This design was run with modified .lib files in place of the original ASAP7 PDK's. Gate delays, capacitances and power were changed (see the excerpt below), so these are not the results of the original ASAP7. The PDK's .lef, .gds and wire RC files are unchanged.

--- src/rtl/uart_pkg.sv ---
// Shared UART definitions: receiver/transmitter state encoding and default frame geometry.
package uart_pkg;

  typedef enum logic [1:0] {
    IDLE  = 2'd0,
    START = 2'd1,
    DATA  = 2'd2,
    STOP  = 2'd3
  } uart_state_t;

  localparam int DEF_DATA_BITS  = 8;
  localparam int DEF_OVERSAMPLE = 16;

endpackage

--- src/rtl/rx_sync.sv ---
// Two-flop synchronizer for the asynchronous serial line; both stages reset to the idle-high level.
module rx_sync (
  input  logic CLK,
  input  logic RST_N,
  input  logic D,
  output logic Q
);

  logic meta_reg;
  logic sync_reg;

  always_ff @(posedge CLK) begin
    if (!RST_N) begin
      meta_reg <= 1'b1;
      sync_reg <= 1'b1;
    end else begin
      meta_reg <= D;
      sync_reg <= meta_reg;
    end
  end

  assign Q = sync_reg;

endmodule

--- src/rtl/uart_rx_ctrl.sv ---
// Oversampling UART receive controller: finds the start bit, samples each bit at its centre and
// hands data bits one at a time to a downstream shift register, then flags stop-bit status.
module uart_rx_ctrl
  import uart_pkg::*;
#(
  parameter int DATA_BITS  = DEF_DATA_BITS,
  parameter int OVERSAMPLE = DEF_OVERSAMPLE
) (
  input  logic CLK,
  input  logic RST_N,
  input  logic BAUD_TICK,
  input  logic RX,
  output logic BIT_OUT,
  output logic BIT_STB,
  output logic RX_DONE,
  output logic FRAME_ERR,
  output logic BUSY
);

  localparam int TICK_W = $clog2(OVERSAMPLE);
  localparam int BIT_W  = $clog2(DATA_BITS);

  localparam logic [TICK_W-1:0] HALF_LAST = TICK_W'(OVERSAMPLE / 2 - 1);
  localparam logic [TICK_W-1:0] FULL_LAST = TICK_W'(OVERSAMPLE - 1);
  localparam logic [BIT_W-1:0]  BIT_LAST  = BIT_W'(DATA_BITS - 1);

  logic              rxs;
  logic              rxs_d_reg;
  logic              fall_edge;

  uart_state_t       state_reg,     state_next;
  logic [TICK_W-1:0] tick_reg,      tick_next;
  logic [BIT_W-1:0]  bit_reg,       bit_next;
  logic              bit_out_reg,   bit_out_next;
  logic              bit_stb_reg,   bit_stb_next;
  logic              rx_done_reg,   rx_done_next;
  logic              frame_err_reg, frame_err_next;

  rx_sync u_rx_sync (
    .CLK   (CLK),
    .RST_N (RST_N),
    .D     (RX),
    .Q     (rxs)
  );

  // A held-low line never looks like an edge, so a stuck or erroring line cannot retrigger.
  assign fall_edge = rxs_d_reg & ~rxs;

  always_ff @(posedge CLK) begin
    if (!RST_N) begin
      rxs_d_reg     <= 1'b1;
      state_reg     <= IDLE;
      tick_reg      <= '0;
      bit_reg       <= '0;
      bit_out_reg   <= 1'b0;
      bit_stb_reg   <= 1'b0;
      rx_done_reg   <= 1'b0;
      frame_err_reg <= 1'b0;
    end else begin
      rxs_d_reg     <= rxs;
      state_reg     <= state_next;
      tick_reg      <= tick_next;
      bit_reg       <= bit_next;
      bit_out_reg   <= bit_out_next;
      bit_stb_reg   <= bit_stb_next;
      rx_done_reg   <= rx_done_next;
      frame_err_reg <= frame_err_next;
    end
  end

  always_comb begin
    state_next     = state_reg;
    tick_next      = tick_reg;
    bit_next       = bit_reg;
    bit_out_next   = bit_out_reg;
    bit_stb_next   = 1'b0;
    rx_done_next   = 1'b0;
    frame_err_next = 1'b0;

    unique case (state_reg)
      IDLE: begin
        if (fall_edge) begin
          state_next = START;
          tick_next  = '0;
          bit_next   = '0;
        end
      end

      START: begin
        if (BAUD_TICK) begin
          if (tick_reg == HALF_LAST) begin
            tick_next  = '0;
            // Line back high at mid start bit is a glitch: drop it silently.
            state_next = rxs ? IDLE : DATA;
          end else begin
            tick_next = tick_reg + 1'b1;
          end
        end
      end

      DATA: begin
        if (BAUD_TICK) begin
          if (tick_reg == FULL_LAST) begin
            tick_next    = '0;
            bit_out_next = rxs;
            bit_stb_next = 1'b1;
            if (bit_reg == BIT_LAST) begin
              bit_next   = '0;
              state_next = STOP;
            end else begin
              bit_next = bit_reg + 1'b1;
            end
          end else begin
            tick_next = tick_reg + 1'b1;
          end
        end
      end

      STOP: begin
        if (BAUD_TICK) begin
          if (tick_reg == FULL_LAST) begin
            tick_next      = '0;
            rx_done_next   = rxs;
            frame_err_next = ~rxs;
            state_next     = IDLE;
          end else begin
            tick_next = tick_reg + 1'b1;
          end
        end
      end

      default: begin
        state_next = IDLE;
        tick_next  = '0;
        bit_next   = '0;
      end
    endcase
  end

  assign BIT_OUT   = bit_out_reg;
  assign BIT_STB   = bit_stb_reg;
  assign RX_DONE   = rx_done_reg;
  assign FRAME_ERR = frame_err_reg;
  assign BUSY      = (state_reg != IDLE);

endmodule

--- config.mk ---
export PLATFORM = asap7
export DESIGN_NAME = uart_rx_ctrl
export DESIGN_NICKNAME = d
export VERILOG_FILES = /design/src/rtl/uart_pkg.sv /design/src/rtl/rx_sync.sv /design/src/rtl/uart_rx_ctrl.sv
export SDC_FILE = /design/constraint.sdc
export NUM_CORES = 1
export LEC_CHECK = 0
export BUFFER_PORTS_ARGS = -buffer_cell BUFx2_ASAP7_75t_R
export CELL_PAD_IN_SITES_DETAIL_PLACEMENT = 0
export CELL_PAD_IN_SITES_GLOBAL_PLACEMENT = 1
export CORE_UTILIZATION = 40
export CORNER = TC
export DETAILED_ROUTE_END_ITERATION = 8
export PLACE_DENSITY = 0.75
export SYNTH_ARGS = -nofsm -noshare
export SYNTH_HDL_FRONTEND = slang
export SYNTH_SLANG_ARGS = --single-unit
export TC_NLDM_LIB_FILES = /design/modified/asap7sc7p5t_AO_RVT_TT_nldm_211120.lib /design/modified/asap7sc7p5t_INVBUF_RVT_TT_nldm_220122.lib /design/modified/asap7sc7p5t_OA_RVT_TT_nldm_211120.lib /design/modified/asap7sc7p5t_SIMPLE_RVT_TT_nldm_211120.lib /design/modified/asap7sc7p5t_SEQ_RVT_TT_nldm_220123.lib
--- constraint.sdc ---
# times in ps, capacitances in fF
create_clock -name CLK -period 270 [get_ports CLK]
set_clock_uncertainty 5 [all_clocks]
set_input_delay 54 -clock CLK [delete_from_list [all_inputs] [get_ports CLK]]
set_output_delay 54 -clock CLK [all_outputs]
set_load 5 [all_outputs]
--- asap7_excerpts/config.mk ---
# From asap7/config.mk (excerpt)
# A value set with ?= is a default, which the design's own settings replace.
export DONT_USE_CELLS          = *x1p*_ASAP7* *xp*_ASAP7*
export DONT_USE_CELLS          += SDF* ICG*
export IO_PLACER_H             ?= M4
export IO_PLACER_V             ?= M5
export MIN_ROUTING_LAYER       ?= M2
export MIN_CLK_ROUTING_LAYER   ?= M4
export MAX_ROUTING_LAYER       ?= M7
--- asap7_excerpts/tech.lef ---
# From asap7/lef/asap7_tech_1x_201209.lef (excerpt)
LAYER M2
  TYPE ROUTING ;
  DIRECTION HORIZONTAL ;
  WIDTH 0.018 ;
  PITCH 0.045 0.036 ;
END M2
LAYER M3
  TYPE ROUTING ;
  DIRECTION VERTICAL ;
  PITCH 0.036 ;
  WIDTH 0.018 ;
END M3
LAYER M4
  TYPE ROUTING ;
  DIRECTION HORIZONTAL ;
  PITCH 0.048 ;
  WIDTH 0.024 ;
END M4
LAYER M5
  TYPE ROUTING ;
  DIRECTION VERTICAL ;
  PITCH 0.048 ;
  WIDTH 0.024 ;
END M5
LAYER M6
  TYPE ROUTING ;
  DIRECTION HORIZONTAL ;
  PITCH 0.064 ;
  WIDTH 0.032 ;
END M6
LAYER M7
  TYPE ROUTING ;
  DIRECTION VERTICAL ;
  PITCH 0.064 ;
  WIDTH 0.032 ;
  TYPE ROUTING ;
  DIRECTION VERTICAL ;
END M7
# From asap7/lef/asap7sc7p5t_28_R_1x_220121a.lef (excerpt)
SITE asap7sc7p5t
  CLASS CORE ;
  SIZE 0.054 BY 0.270 ;
END asap7sc7p5t
--- asap7_excerpts/setRC.tcl ---
# From asap7/setRC.tcl (excerpt)
# Resistance in kohm and capacitance in fF, per um of wire. Final timing uses extracted values instead.
set_layer_rc -layer M2 -resistance 4.62311E-02 -capacitance 1.84542E-01
set_layer_rc -layer M3 -resistance 3.63251E-02 -capacitance 1.53955E-01
set_layer_rc -layer M4 -resistance 2.03083E-02 -capacitance 1.89434E-01
set_layer_rc -layer M5 -resistance 1.93005E-02 -capacitance 1.71593E-01
set_layer_rc -layer M6 -resistance 1.18619E-02 -capacitance 1.76146E-01
set_layer_rc -layer M7 -resistance 1.25311E-02 -capacitance 1.47030E-01
set_wire_rc -signal -resistance 3.23151E-02 -capacitance 1.73323E-01
set_wire_rc -clock -resistance 5.13971E-02 -capacitance 1.44549E-01
--- asap7_excerpts/modified/cells.lib ---
/* modified .lib: these are not the original PDK's values */
/* An excerpt, not the whole library; the values are the modified ones that the flow read. Cells:
   for some kinds of gate, the type with the most instances after synthesis (run 1). Some cells of
   the worst setup path after layout (run 1) are included. Some of that path's arcs have their delay
   table, with only the index points near the path's slews and loads. Further tables are examples,
   with their first few index points only. All files have the units and conditions of the first.
   Everything else is left out. */
/* /design/modified/asap7sc7p5t_AO_RVT_TT_nldm_211120.lib (modified) */
library (asap7sc7p5t_AO_RVT_TT_nldm_211120) {
  delay_model : table_lookup;
  capacitive_load_unit (1,ff);
  leakage_power_unit : "1pW";
  time_unit : "1ps";
  voltage_unit : "1V";
  input_threshold_pct_fall : 50;
  input_threshold_pct_rise : 50;
  nom_voltage : 0.7;
  output_threshold_pct_fall : 50;
  output_threshold_pct_rise : 50;
  slew_lower_threshold_pct_fall : 10;
  slew_lower_threshold_pct_rise : 10;
  slew_upper_threshold_pct_fall : 90;
  slew_upper_threshold_pct_rise : 90;
  lu_table_template (delay_template_7x7_x1) {
    variable_1 : input_net_transition;
    variable_2 : total_output_net_capacitance;
  }
  power_lut_template (power_template_7x7_x1) {
    variable_1 : input_transition_time;
    variable_2 : total_output_net_capacitance;
  }
  cell (AO21x1_ASAP7_75t_R) {
    area : 0.08748;
    leakage_power () {
      value : 282.706;
    }
    pin (Y) {
      direction : output;
      function : "(A1 * A2) + (B)";
      timing () {
        related_pin : "A1";
        timing_sense : positive_unate;
        timing_type : combinational;
        cell_rise (delay_template_7x7_x1) {
          index_1 ("5, 10, 20");
          index_2 ("0.72, 1.44, 2.88");
          values ( \
            "23.2233, 27.7815, 36.0641", \
            "24.7664, 29.3224, 37.5974", \
            "27.601, 32.1617, 40.4536" \
          );
        }
      }
      internal_power () {
        related_pin : "B";
        when : "(!A1 * !A2)";
        rise_power (power_template_7x7_x1) {
          index_1 ("5, 10");
          index_2 ("0.72, 1.44");
          values ( \
            "0.105115, 0.109331", \
            "0.100788, 0.104766" \
          );
        }
      }
    }
    pin (A1) {
      direction : input;
      capacitance : 0.561585;
    }
    pin (A2) {
      direction : input;
      capacitance : 0.57572;
    }
    pin (B) {
      direction : input;
      capacitance : 0.576444;
    }
  }
}
/* /design/modified/asap7sc7p5t_INVBUF_RVT_TT_nldm_220122.lib (modified) */
library (asap7sc7p5t_INVBUF_RVT_TT_nldm_211120) {
  lu_table_template (delay_template_7x7_x1) {
    variable_1 : input_net_transition;
    variable_2 : total_output_net_capacitance;
  }
  power_lut_template (power_template_7x7_x1) {
    variable_1 : input_transition_time;
    variable_2 : total_output_net_capacitance;
  }
  cell (BUFx2_ASAP7_75t_R) {
    area : 0.0729;
    leakage_power () {
      value : 177.354;
    }
    pin (Y) {
      direction : output;
      function : "A";
    }
    pin (A) {
      direction : input;
      capacitance : 0.68922;
    }
  }
  cell (BUFx6f_ASAP7_75t_R) {
    area : 0.1458;
    pin (Y) {
      direction : output;
      function : "A";
      timing () {
        related_pin : "A";
        timing_sense : positive_unate;
        timing_type : combinational;
        cell_rise (delay_template_7x7_x1) {
          index_1 ("10, 20, 40");
          index_2 ("2.88, 5.76, 11.52");
          values ( \
            "20.8533, 23.9222, 29.3306", \
            "25.0514, 28.1079, 33.4938", \
            "31.3821, 34.5322, 39.9773" \
          );
        }
      }
    }
    pin (A) {
      direction : input;
      capacitance : 1.5517;
    }
  }
  cell (INVx1_ASAP7_75t_R) {
    area : 0.04374;
    leakage_power () {
      value : 110.503;
    }
    pin (Y) {
      direction : output;
      function : "!A";
      timing () {
        related_pin : "A";
        timing_sense : negative_unate;
        timing_type : combinational;
        cell_rise (delay_template_7x7_x1) {
          index_1 ("5, 10");
          index_2 ("0.72, 1.44, 2.88");
          values ( \
            "6.76901, 9.64443, 15.264", \
            "8.52537, 11.3836, 16.9666" \
          );
        }
      }
      internal_power () {
        related_pin : "A";
        rise_power (power_template_7x7_x1) {
          index_1 ("5, 10");
          index_2 ("0.72, 1.44, 2.88");
          values ( \
            "0.179932, 0.18464, 0.187821", \
            "0.172031, 0.176472, 0.177832" \
          );
        }
      }
    }
    pin (A) {
      direction : input;
      capacitance : 0.725316;
    }
  }
}
/* /design/modified/asap7sc7p5t_OA_RVT_TT_nldm_211120.lib (modified) */
library (asap7sc7p5t_OA_RVT_TT_nldm_211120) {
  lu_table_template (delay_template_7x7_x1) {
    variable_1 : input_net_transition;
    variable_2 : total_output_net_capacitance;
  }
  cell (OAI21x1_ASAP7_75t_R) {
    area : 0.11664;
    leakage_power () {
      value : 274.567;
    }
    pin (Y) {
      direction : output;
      function : "(!A1 * !A2) + (!B)";
      timing () {
        related_pin : "A1";
        timing_sense : negative_unate;
        timing_type : combinational;
        cell_rise (delay_template_7x7_x1) {
          index_1 ("5, 10, 20");
          index_2 ("0.72, 1.44, 2.88");
          values ( \
            "9.29844, 11.8633, 16.9535", \
            "10.6637, 13.2543, 18.3767", \
            "13.4957, 16.2207, 21.3609" \
          );
        }
      }
    }
    pin (A1) {
      direction : input;
      capacitance : 1.14577;
    }
    pin (A2) {
      direction : input;
      capacitance : 0.981072;
    }
    pin (B) {
      direction : input;
      capacitance : 1.28821;
    }
  }
}
/* /design/modified/asap7sc7p5t_SIMPLE_RVT_TT_nldm_211120.lib (modified) */
library (asap7sc7p5t_SIMPLE_RVT_TT_nldm_211120) {
  lu_table_template (delay_template_7x7_x1) {
    variable_1 : input_net_transition;
    variable_2 : total_output_net_capacitance;
  }
  cell (AND3x1_ASAP7_75t_R) {
    area : 0.08748;
    leakage_power () {
      value : 145.094;
    }
    pin (Y) {
      direction : output;
      function : "(A * B * C)";
      timing () {
        related_pin : "A";
        timing_sense : positive_unate;
        timing_type : combinational;
        cell_rise (delay_template_7x7_x1) {
          index_1 ("5, 10");
          index_2 ("0.72, 1.44");
          values ( \
            "19.7129, 23.117", \
            "20.8791, 24.3258" \
          );
        }
      }
    }
    pin (A) {
      direction : input;
      capacitance : 0.636935;
    }
    pin (B) {
      direction : input;
      capacitance : 0.597256;
    }
    pin (C) {
      direction : input;
      capacitance : 0.596473;
    }
  }
  cell (NAND2x1_ASAP7_75t_R) {
    area : 0.08748;
    leakage_power () {
      value : 167.873;
    }
    pin (Y) {
      direction : output;
      function : "(!A) + (!B)";
    }
    pin (A) {
      direction : input;
      capacitance : 1.40606;
    }
    pin (B) {
      direction : input;
      capacitance : 1.40627;
    }
  }
  cell (NAND2x2_ASAP7_75t_R) {
    area : 0.1458;
    pin (Y) {
      direction : output;
      function : "(!A) + (!B)";
      timing () {
        related_pin : "A";
        timing_sense : negative_unate;
        timing_type : combinational;
        cell_rise (delay_template_7x7_x1) {
          index_1 ("20, 40");
          index_2 ("1.44, 2.88");
          values ( \
            "22.6868, 27.1005", \
            "30.7261, 36.6609" \
          );
        }
      }
    }
    pin (A) {
      direction : input;
      capacitance : 2.72931;
    }
    pin (B) {
      direction : input;
      capacitance : 2.89612;
    }
  }
  cell (NOR2x1_ASAP7_75t_R) {
    area : 0.08748;
    leakage_power () {
      value : 179.718;
    }
    pin (Y) {
      direction : output;
      function : "(!A * !B)";
      timing () {
        related_pin : "A";
        timing_sense : negative_unate;
        timing_type : combinational;
        cell_rise (delay_template_7x7_x1) {
          index_1 ("5, 10");
          index_2 ("0.72, 1.44");
          values ( \
            "8.26157, 10.759", \
            "9.60001, 12.1172" \
          );
        }
      }
    }
    pin (A) {
      direction : input;
      capacitance : 1.14155;
    }
    pin (B) {
      direction : input;
      capacitance : 1.15959;
    }
  }
  cell (OR3x1_ASAP7_75t_R) {
    area : 0.08748;
    leakage_power () {
      value : 121.507;
    }
    pin (Y) {
      direction : output;
      function : "(A) + (B) + (C)";
      timing () {
        related_pin : "A";
        timing_sense : positive_unate;
        timing_type : combinational;
        cell_rise (delay_template_7x7_x1) {
          index_1 ("5, 10, 20");
          index_2 ("0.72, 1.44");
          values ( \
            "14.6352, 18.0015", \
            "16.4784, 19.8384", \
            "19.6409, 23.009" \
          );
        }
      }
    }
    pin (A) {
      direction : input;
      capacitance : 0.597424;
    }
    pin (B) {
      direction : input;
      capacitance : 0.558593;
    }
    pin (C) {
      direction : input;
      capacitance : 0.558881;
    }
  }
  cell (XOR2x2_ASAP7_75t_R) {
    area : 0.16038;
    leakage_power () {
      value : 435.517;
    }
    pin (Y) {
      direction : output;
      function : "(A * !B) + (!A * B)";
      timing () {
        related_pin : "A";
        timing_sense : positive_unate;
        timing_type : combinational;
        when : "!B";
        cell_rise (delay_template_7x7_x1) {
          index_1 ("5, 10, 20");
          index_2 ("1.44, 2.88");
          values ( \
            "28.4447, 33.2688", \
            "29.9343, 34.7551", \
            "32.6963, 37.4946" \
          );
        }
      }
    }
    pin (A) {
      direction : input;
      capacitance : 1.2155;
    }
    pin (B) {
      direction : input;
      capacitance : 1.28308;
    }
  }
}
/* /design/modified/asap7sc7p5t_SEQ_RVT_TT_nldm_220123.lib (modified) */
library (asap7sc7p5t_SEQ_RVT_TT_nldm_220123) {
  lu_table_template (delay_template_7x7) {
    variable_1 : input_net_transition;
    variable_2 : total_output_net_capacitance;
  }
  power_lut_template (passive_power_template_7x1) {
    variable_1 : input_transition_time;
  }
  cell (DFFHQNx1_ASAP7_75t_R) {
    area : 0.2916;
    leakage_power () {
      value : 397.445;
    }
    pin (QN) {
      direction : output;
      function : "IQN";
    }
    pin (CLK) {
      direction : input;
      capacitance : 0.588673;
      internal_power () {
        when : "(!D * !QN)";
        fall_power (passive_power_template_7x1) {
          index_1 ("5, 10");
          values ( \
            "0.832064, 0.827087" \
          );
        }
      }
    }
    pin (D) {
      direction : input;
      capacitance : 0.692939;
    }
    ff (IQN,IQNN) {
      clocked_on : "CLK";
      next_state : "!D";
    }
  }
  cell (DFFHQNx2_ASAP7_75t_R) {
    area : 0.30618;
    pin (QN) {
      direction : output;
      function : "IQN";
      timing () {
        related_pin : "CLK";
        timing_sense : non_unate;
        timing_type : rising_edge;
        cell_fall (delay_template_7x7) {
          index_1 ("40, 80, 160");
          index_2 ("2.88, 5.76");
          values ( \
            "84.7672, 95.5737", \
            "93.755, 104.562", \
            "105.711, 116.51" \
          );
        }
      }
    }
    pin (CLK) {
      direction : input;
      capacitance : 0.588825;
    }
    pin (D) {
      direction : input;
      capacitance : 0.693196;
    }
    ff (IQN,IQNN) {
      clocked_on : "CLK";
      next_state : "!D";
    }
  }
}
(results with the modified .lib)
== Cells and area after synthesis (run 1), for the excerpt's cell types ==
Instances and area
  DFFHQNx1: count 16, total area 4.666 um^2
  INVx1: count 12, total area 0.525 um^2
  AO21x1: count 6, total area 0.525 um^2
  AND3x1: count 5, total area 0.437 um^2
  OR3x1: count 5, total area 0.437 um^2
  NAND2x1: count 4, total area 0.350 um^2
  OAI21x1: count 3, total area 0.350 um^2
  NOR2x1: count 3, total area 0.262 um^2
  XOR2x2: count 1, total area 0.160 um^2
  NAND2x2: count 1, total area 0.146 um^2
  BUFx2: count 1, total area 0.073 um^2
  types not in the excerpt (14): count 23, total area 2.537 um^2
  all cells: count 80, total area 10.468 um^2

== Slew, load and delay along the final worst setup path (run 1) ==
Loads are pin plus wire capacitance. Wire resistance can move a delay away from a plain table lookup.
Start of the path
  kind: register to output
  clock arrival at the launching flip-flop: 60.5 ps
Arcs
  DFFHQNx2: pins CLK->QN, transitions rise->fall, wire delay to the input 0.0 ps, input slew 40.5 ps, fanout 2, load 3.82 fF, arc delay 88.2 ps
  NAND2x2: pins A->Y, transitions fall->rise, wire delay to the input 0.5 ps, input slew 39.8 ps, fanout 2, load 2.33 fF, arc delay 34.2 ps
  BUFx6f: pins A->Y, transitions rise->rise, wire delay to the input 0.2 ps, input slew 34.5 ps, fanout 2, load 3.75 fF, arc delay 30.5 ps
  BUFx6f: pins A->Y, transitions rise->rise, wire delay to the input 0.5 ps, input slew 13.7 ps, fanout 1, load 5.17 fF, arc delay 24.5 ps
End of the path
  arrival time: 239.9 ps
  required time: 211.0 ps
  path slack: -28.9 ps

(results with the modified .lib)
==> results of run 1 <==
-- where the power goes --
group	internal [mW]	leakage [nW]	switching (mW)
clock network	0.0252	0.576	0.0263
logic	0.00738	16.8	0.00726
registers	0.102	6.25	0.000921
-- how the worst min path moves through the flow --
stage / slack (ps) / endpoint
finish: 6 / u_rx_sync.meta_reg
floorplan: 52 / rxs_d_reg
global route: 4 / u_rx_sync.meta_reg
global placement: 57 / u_rx_sync.Q
CTS: 6 / u_rx_sync.meta_reg
detailed placement: 58 / u_rx_sync.Q
-- synthesized netlist by cell type (all sizes together) --
cell type,instances
AND2,2
AND3,6
AND4,4
AO21,6
AO22,1
AO32,2
AOI21,3
BUF,1
DFFHQN,16
INV,12
NAND2,5
NOR2,3
NOR3,1
OA21,2
OA211,1
OAI21,3
OAI22,1
OR2,3
OR3,5
OR4,2
XOR2,1
-- worst max-delay path: cells and delay by family, from the launching register on --
family	cells	cell delay, ps
DFF	1	88
and+or+nand+nor	1	34
buffers and inverters	2	55
-- what timing repair did --
action,in CTS,in global routing
setup buffers,3,0
endpoints found under the hold margin,0,0
hold buffers,0,0
pin swaps,3,1
endpoints found under the setup margin,6,9
gates resized for setup,6,1
-- per-layer routing --
layer	routed length, um	vias to the layer above	global-route usage [%]
M7	0	-	0
M5	5	0	2.30
M2	72	383	10.9
M1	-	330	-
M3	82	31	8.93
M4	11	7	1.84
M6	0	0	0
-- cell type report --
cell class | count | area [um^2] | share of cell area (%)
clock buffers | 4 | 0.394 | 2.77
flip-flops and latches | 16 | 4.69 | 33.1
multi-input cells | 51 | 5.29 | 37.3
inverters | 12 | 0.525 | 3.70
repair buffers | 24 | 2.23 | 15.7
well taps | 36 | 1.05 | 7.40
-- through the flow --
| stage | total power [mW] | worst slack [ps] | hold WS (ps) | TNS [ps] | util (%) |
|---|---|---|---|---|---|
| floorplan | 0.116 | -41.3 | 52.0 | -91.8 | - |
| global placement | 0.120 | -8.10 | 56.5 | -11.4 | 54.0 |
| detailed placement | 0.120 | -11.7 | 57.9 | -15.5 | 54.0 |
| CTS | 0.170 | -28.2 | 5.60 | -128 | 57.4 |
| global route | 0.173 | -35.3 | 4.29 | -189 | 57.5 |
| finish | 0.169 | -28.9 | 6.42 | -140 | 57.5 |
-- cells by family after synthesis --
group,after synthesis,synth area share (%)
simple gates,31,28.6
flops,16,44.6
compound gates,19,19.6
xor+xnor,1,1.53
buf+inv,13,5.71
==> flow_metrics.env, run 1 <==
export IMPL_routed_via_density=5.25
export IMPL_fp_dieH_um=7.12
export IMPL_synth_area_leaders="DFFHQNx1 (45%), AO21x1 (5.0%), INVx1 (5.0%)"
export IMPL_ios=9
export IMPL_min_path_cells=2
export IMPL_rows=18
export IMPL_clock_sinks=16
export IMPL_layout_common_cells="DFFHQNx1 (14), BUFx3 (13), INVx1 (12)"
export IMPL_crit_arrival_ps=240
export IMPL_max_freq_mhz=3350
export IMPL_layout_cells_non_filler=143
export IMPL_maxCapViolations=0
export IMPL_startpoint_type="flop"
export IMPL_postSynthCellCount=80
export IMPL_initial_core_util_pct=42.4
export IMPL_endpoint="BUSY"
export IMPL_crit_start="state_reg[0]"
export IMPL_worstSetupPathType="flop to output pin"
export IMPL_final_layout_size_suffix_gt1_share_pct=43.9
export IMPL_clock_path_buffers=2
export IMPL_synth_fp_nets=84
export IMPL_dp_cells=136
export IMPL_min_period_ps=299
export IMPL_syn_area_per_cell_um2=0.131
export IMPL_port_buffers=8
export IMPL_slowest_delay_ps=88
export IMPL_fin_area_um2=14.2
export IMPL_synth_distinct_cells=25
export IMPL_drv_slew=0
export IMPL_yosys_warnings=1
export IMPL_grt_usage_pct=4.88
export IMPL_fin_crit_sh_pct=111
export IMPL_worstPathCellList="NAND2x2 -> BUFx6f -> BUFx6f"
export IMPL_drc_errors=0
export IMPL_wl_per_cell_um=1.20
export IMPL_r2r_start="state_reg[1]"
export IMPL_cp_end_kind="output pin"
export IMPL_outcome="finished with violations"
export IMPL_dp_hpwl_um=131
export IMPL_p_leak_nw=23.6
export IMPL_rsz0062_at_grt="true"
export IMPL_relSlewSlack_pct=80.3
export IMPL_clk_pin_slew_worst_paths_ps=42
export IMPL_grt_pass1_vias=719
export IMPL_cts_tree="built"
export IMPL_fill_cells=140
export IMPL_via_count=751
export IMPL_dpl_cell_area_um2=13.3
export IMPL_worstPathRequired_ps=211
export IMPL_setup_viol=8
export IMPL_ff2ff_path_depth=6
export IMPL_min_from="RX"
export IMPL_critical_path_peak_fanout=2
export IMPL_num_nets_final=112
export IMPL_grt_pass1_wl_um=308
export IMPL_grt_ovfl_total=0
export IMPL_largest_reg_flops=4
export IMPL_dr_first_iter_drc_count=17
export IMPL_die_w_um=7.12
export IMPL_cpMostUsedCell="BUFx6f"
export IMPL_p_per_area_nw_per_um2=11900
export IMPL_layout_commonest_cell="DFFHQNx1"
export IMPL_hold_path_class="input port to flop"
export IMPL_r2r_setup_slack_ps=-28
export IMPL_clock_root_buffer="BUFx2"
export IMPL_drt_wl_total_um=172
export IMPL_antenna_cells=0
export IMPL_core_um2=24.7
export IMPL_worstMarginPinSlew_ps=63.1
export IMPL_htreeDepth=1
export IMPL_grt_max_degree=12
export IMPL_clock_latency_ps=61
export IMPL_cts_buffers=3
export IMPL_seq_area_frac_synth_pct=44.6
export IMPL_dr_pass1_iters=2
export IMPL_violations="setup timing"
export IMPL_synth_top_area_share_pct=44.6
export IMPL_dieArea_um2=50.6
export IMPL_layout_setup_ws_ps=-28.9
export IMPL_ir_drop_uv=5200
export IMPL_gp_congestion=0.496
export IMPL_ant_nets=0
export IMPL_netlist_area_um2=10.5
export IMPL_area_growth_pct=35.5
export IMPL_slowest_stage="DFFHQNx2"
export IMPL_reg2reg_to="state_reg[1]"
export IMPL_synth_seq_cells=16
export IMPL_yosys_area_top_type="DFFHQNx1"
export IMPL_hold_viol_final=0
(Power assumes the default switching activity.)
==> inputs of run 2 (changes only) <==
--- a/config.mk
+++ b/config.mk
@@ -12,6 +12,7 @@
 export CORNER = TC
 export DETAILED_ROUTE_END_ITERATION = 8
 export PLACE_DENSITY = 0.75
+export SETUP_SLACK_MARGIN = 50.0
 export SYNTH_ARGS = -nofsm -noshare
 export SYNTH_HDL_FRONTEND = slang
 export SYNTH_SLANG_ARGS = --single-unit
(results with the modified .lib)
==> run 2 against run 1 <==
  * The run still ends with setup timing unresolved
  * Utilization up 0.24 points
  * Wire length up 2.9%
  * Clock power up 2%
  * Final area up 0.41%
  * Non-clock buffer count unchanged
  * Die area unchanged
  * Flip-flop and latch count unchanged
==> flow_metrics.env, run 2 (synthesis results as in run 1) <==
export IMPL_area_growth_pct=36.1
export IMPL_violations="setup timing"
export IMPL_routed_via_density=5.56
export IMPL_worstPathRequired_ps=211
export IMPL_clock_sinks=16
export IMPL_cp_end_kind="output pin"
export IMPL_min_from="RX"
export IMPL_dp_cells=135
export IMPL_clock_latency_ps=62
export IMPL_clk_pin_slew_worst_paths_ps=43
export IMPL_min_period_ps=298
export IMPL_via_count=795
export IMPL_fin_area_um2=14.2
export IMPL_slowest_stage="DFFHQNx2"
export IMPL_hold_viol_final=0
export IMPL_drc_errors=0
export IMPL_post_place_ws_ps=-10.8
export IMPL_multi_input_area_um2=5.29
export IMPL_largest_reg_flops=4
export IMPL_worstMarginPinSlew_ps=64.1
export IMPL_min_path_cells=2
export IMPL_layout_commonest_cell="BUFx3"
export IMPL_dr_pass1_iters=3
export IMPL_num_nets_final=112
export IMPL_clock_root_buffer="BUFx2"
export IMPL_grt_pass1_vias=787
export IMPL_r2r_setup_slack_ps=-26
export IMPL_slowest_delay_ps=88
export IMPL_hold_buffers=0
export IMPL_hold_path_class="input port to flop"
export IMPL_htreeDepth=1
export IMPL_die_w_um=7.12
export IMPL_drv_slew=0
export IMPL_clock_path_buffers=2
export IMPL_ios=9
export IMPL_dr_first_iter_drc_count=14
export IMPL_grt_max_degree=12
export IMPL_cts_buffers=3
export IMPL_drt_wl_total_um=177
export IMPL_maxCapViolations=0
export IMPL_r2r_start="state_reg[1]"
export IMPL_ant_nets=0
export IMPL_p_leak_nw=23.9
export IMPL_whs_endpoint="u_rx_sync.meta_reg"
export IMPL_fin_crit_sh_pct=110
export IMPL_reg2reg_to="state_reg[1]"
export IMPL_rsz0062_at_grt="true"
export IMPL_rows=18
export IMPL_wl_per_cell_um=1.24
export IMPL_cts_tree="built"
export IMPL_grt_pass1_wl_um=317
export IMPL_antenna_cells=0
export IMPL_layout_setup_ws_ps=-27.9
export IMPL_finalSetupTns_ps=-130
export IMPL_layout_cells_non_filler=143
export IMPL_fin_util_pct=57.7
export IMPL_initial_core_util_pct=42.4
export IMPL_p_per_area_nw_per_um2=12000
export IMPL_setup_viol=8
export IMPL_port_buffers=8
export IMPL_dpl_cell_area_um2=13.2
export IMPL_critical_path_peak_fanout=2
export IMPL_worstPathCellList="NAND2x2 -> BUFx6f -> BUFx6f"
export IMPL_relSlewSlack_pct=80.0
export IMPL_seq_area_um2=4.69
export IMPL_fill_cells=139
export IMPL_dp_hpwl_um=135
export IMPL_grt_usage_pct=5.02
export IMPL_layout_common_cells="BUFx3 (17), DFFHQNx1 (14), INVx1 (12)"
export IMPL_gp_congestion=0.488
export IMPL_core_um2=24.7
export IMPL_max_freq_mhz=3360
export IMPL_worstSetupPathType="flop to output pin"
export IMPL_grt_ovfl_total=0
export IMPL_ir_drop_uv=4230
export IMPL_hold_ws_ps=6.18
export IMPL_ff2ff_path_depth=6
export IMPL_dieArea_um2=50.6
export IMPL_cpMostUsedCell="BUFx6f"
export IMPL_final_layout_size_suffix_gt1_share_pct=43.9
export IMPL_crit_arrival_ps=239
export IMPL_p_total_mw=0.170
export IMPL_startpoint_type="flop"
export IMPL_fp_dieH_um=7.12
export IMPL_outcome="finished with violations"
[run 2: cell count changes in the layout (fill, tap and decap cells not counted)]
cell | before | now
BUFx2 | 10 | 6
BUFx3 | 13 | 17
[run 2: where the power goes]
part           total (mW)  switching, mW  leakage [nW]  internal, mW
clock              0.0525         0.0272         0.576        0.0252
combinational      0.0147        0.00725          17.1       0.00738
sequential          0.103       0.000901          6.25         0.102
[run 2: critical path, delay by kind of cell (launching register included)]
| kind | cells | cell delay, ps |
|---|---|---|
| flip-flops | 1 | 88 |
| AND/OR/NAND/NOR | 1 | 34 |
| buffers and inverters | 2 | 54 |
[run 2: how the worst max path moves through the flow]
stage	depth (start not counted)	endpoint	slack [ps]	from
final	3	BUSY	-28	state_reg[0]
after global routing	3	BUSY	-36	state_reg[0]
after CTS	3	BUSY	-28	state_reg[0]
after detailed placement	5	bit_reg[1]	-11	state_reg[1]
after global placement	5	bit_reg[1]	-8	state_reg[1]
after floorplan	5	bit_reg[1]	-41	state_reg[0]
[run 2: layout make-up]
class	instances	share of cell area [%]
multi-input cells	51	37.2
repair buffers	24	16.1
clock buffers	4	2.76
well taps	36	7.37
flip-flops and latches	16	33.0
inverters	12	3.68
[run 2: repair_timing]
| item | CTS | global route |
|---|---|---|
| gates resized for setup | 8 | 2 |
| endpoints found under the setup margin | 18 | 18 |
| setup buffers | 4 | 0 |
| pin swaps | 4 | 1 |
[run 2: layer usage]
metal	track usage, %	vias up	part of all wire [%]	wire length, um
M7	0	-	0	0
M5	2.56	0	3.4	6
M3	9.56	28	48	85
M2	10.7	429	41	73
M1	-	330	-	-
M6	0	0	0	0
M4	1.75	8	6.8	12
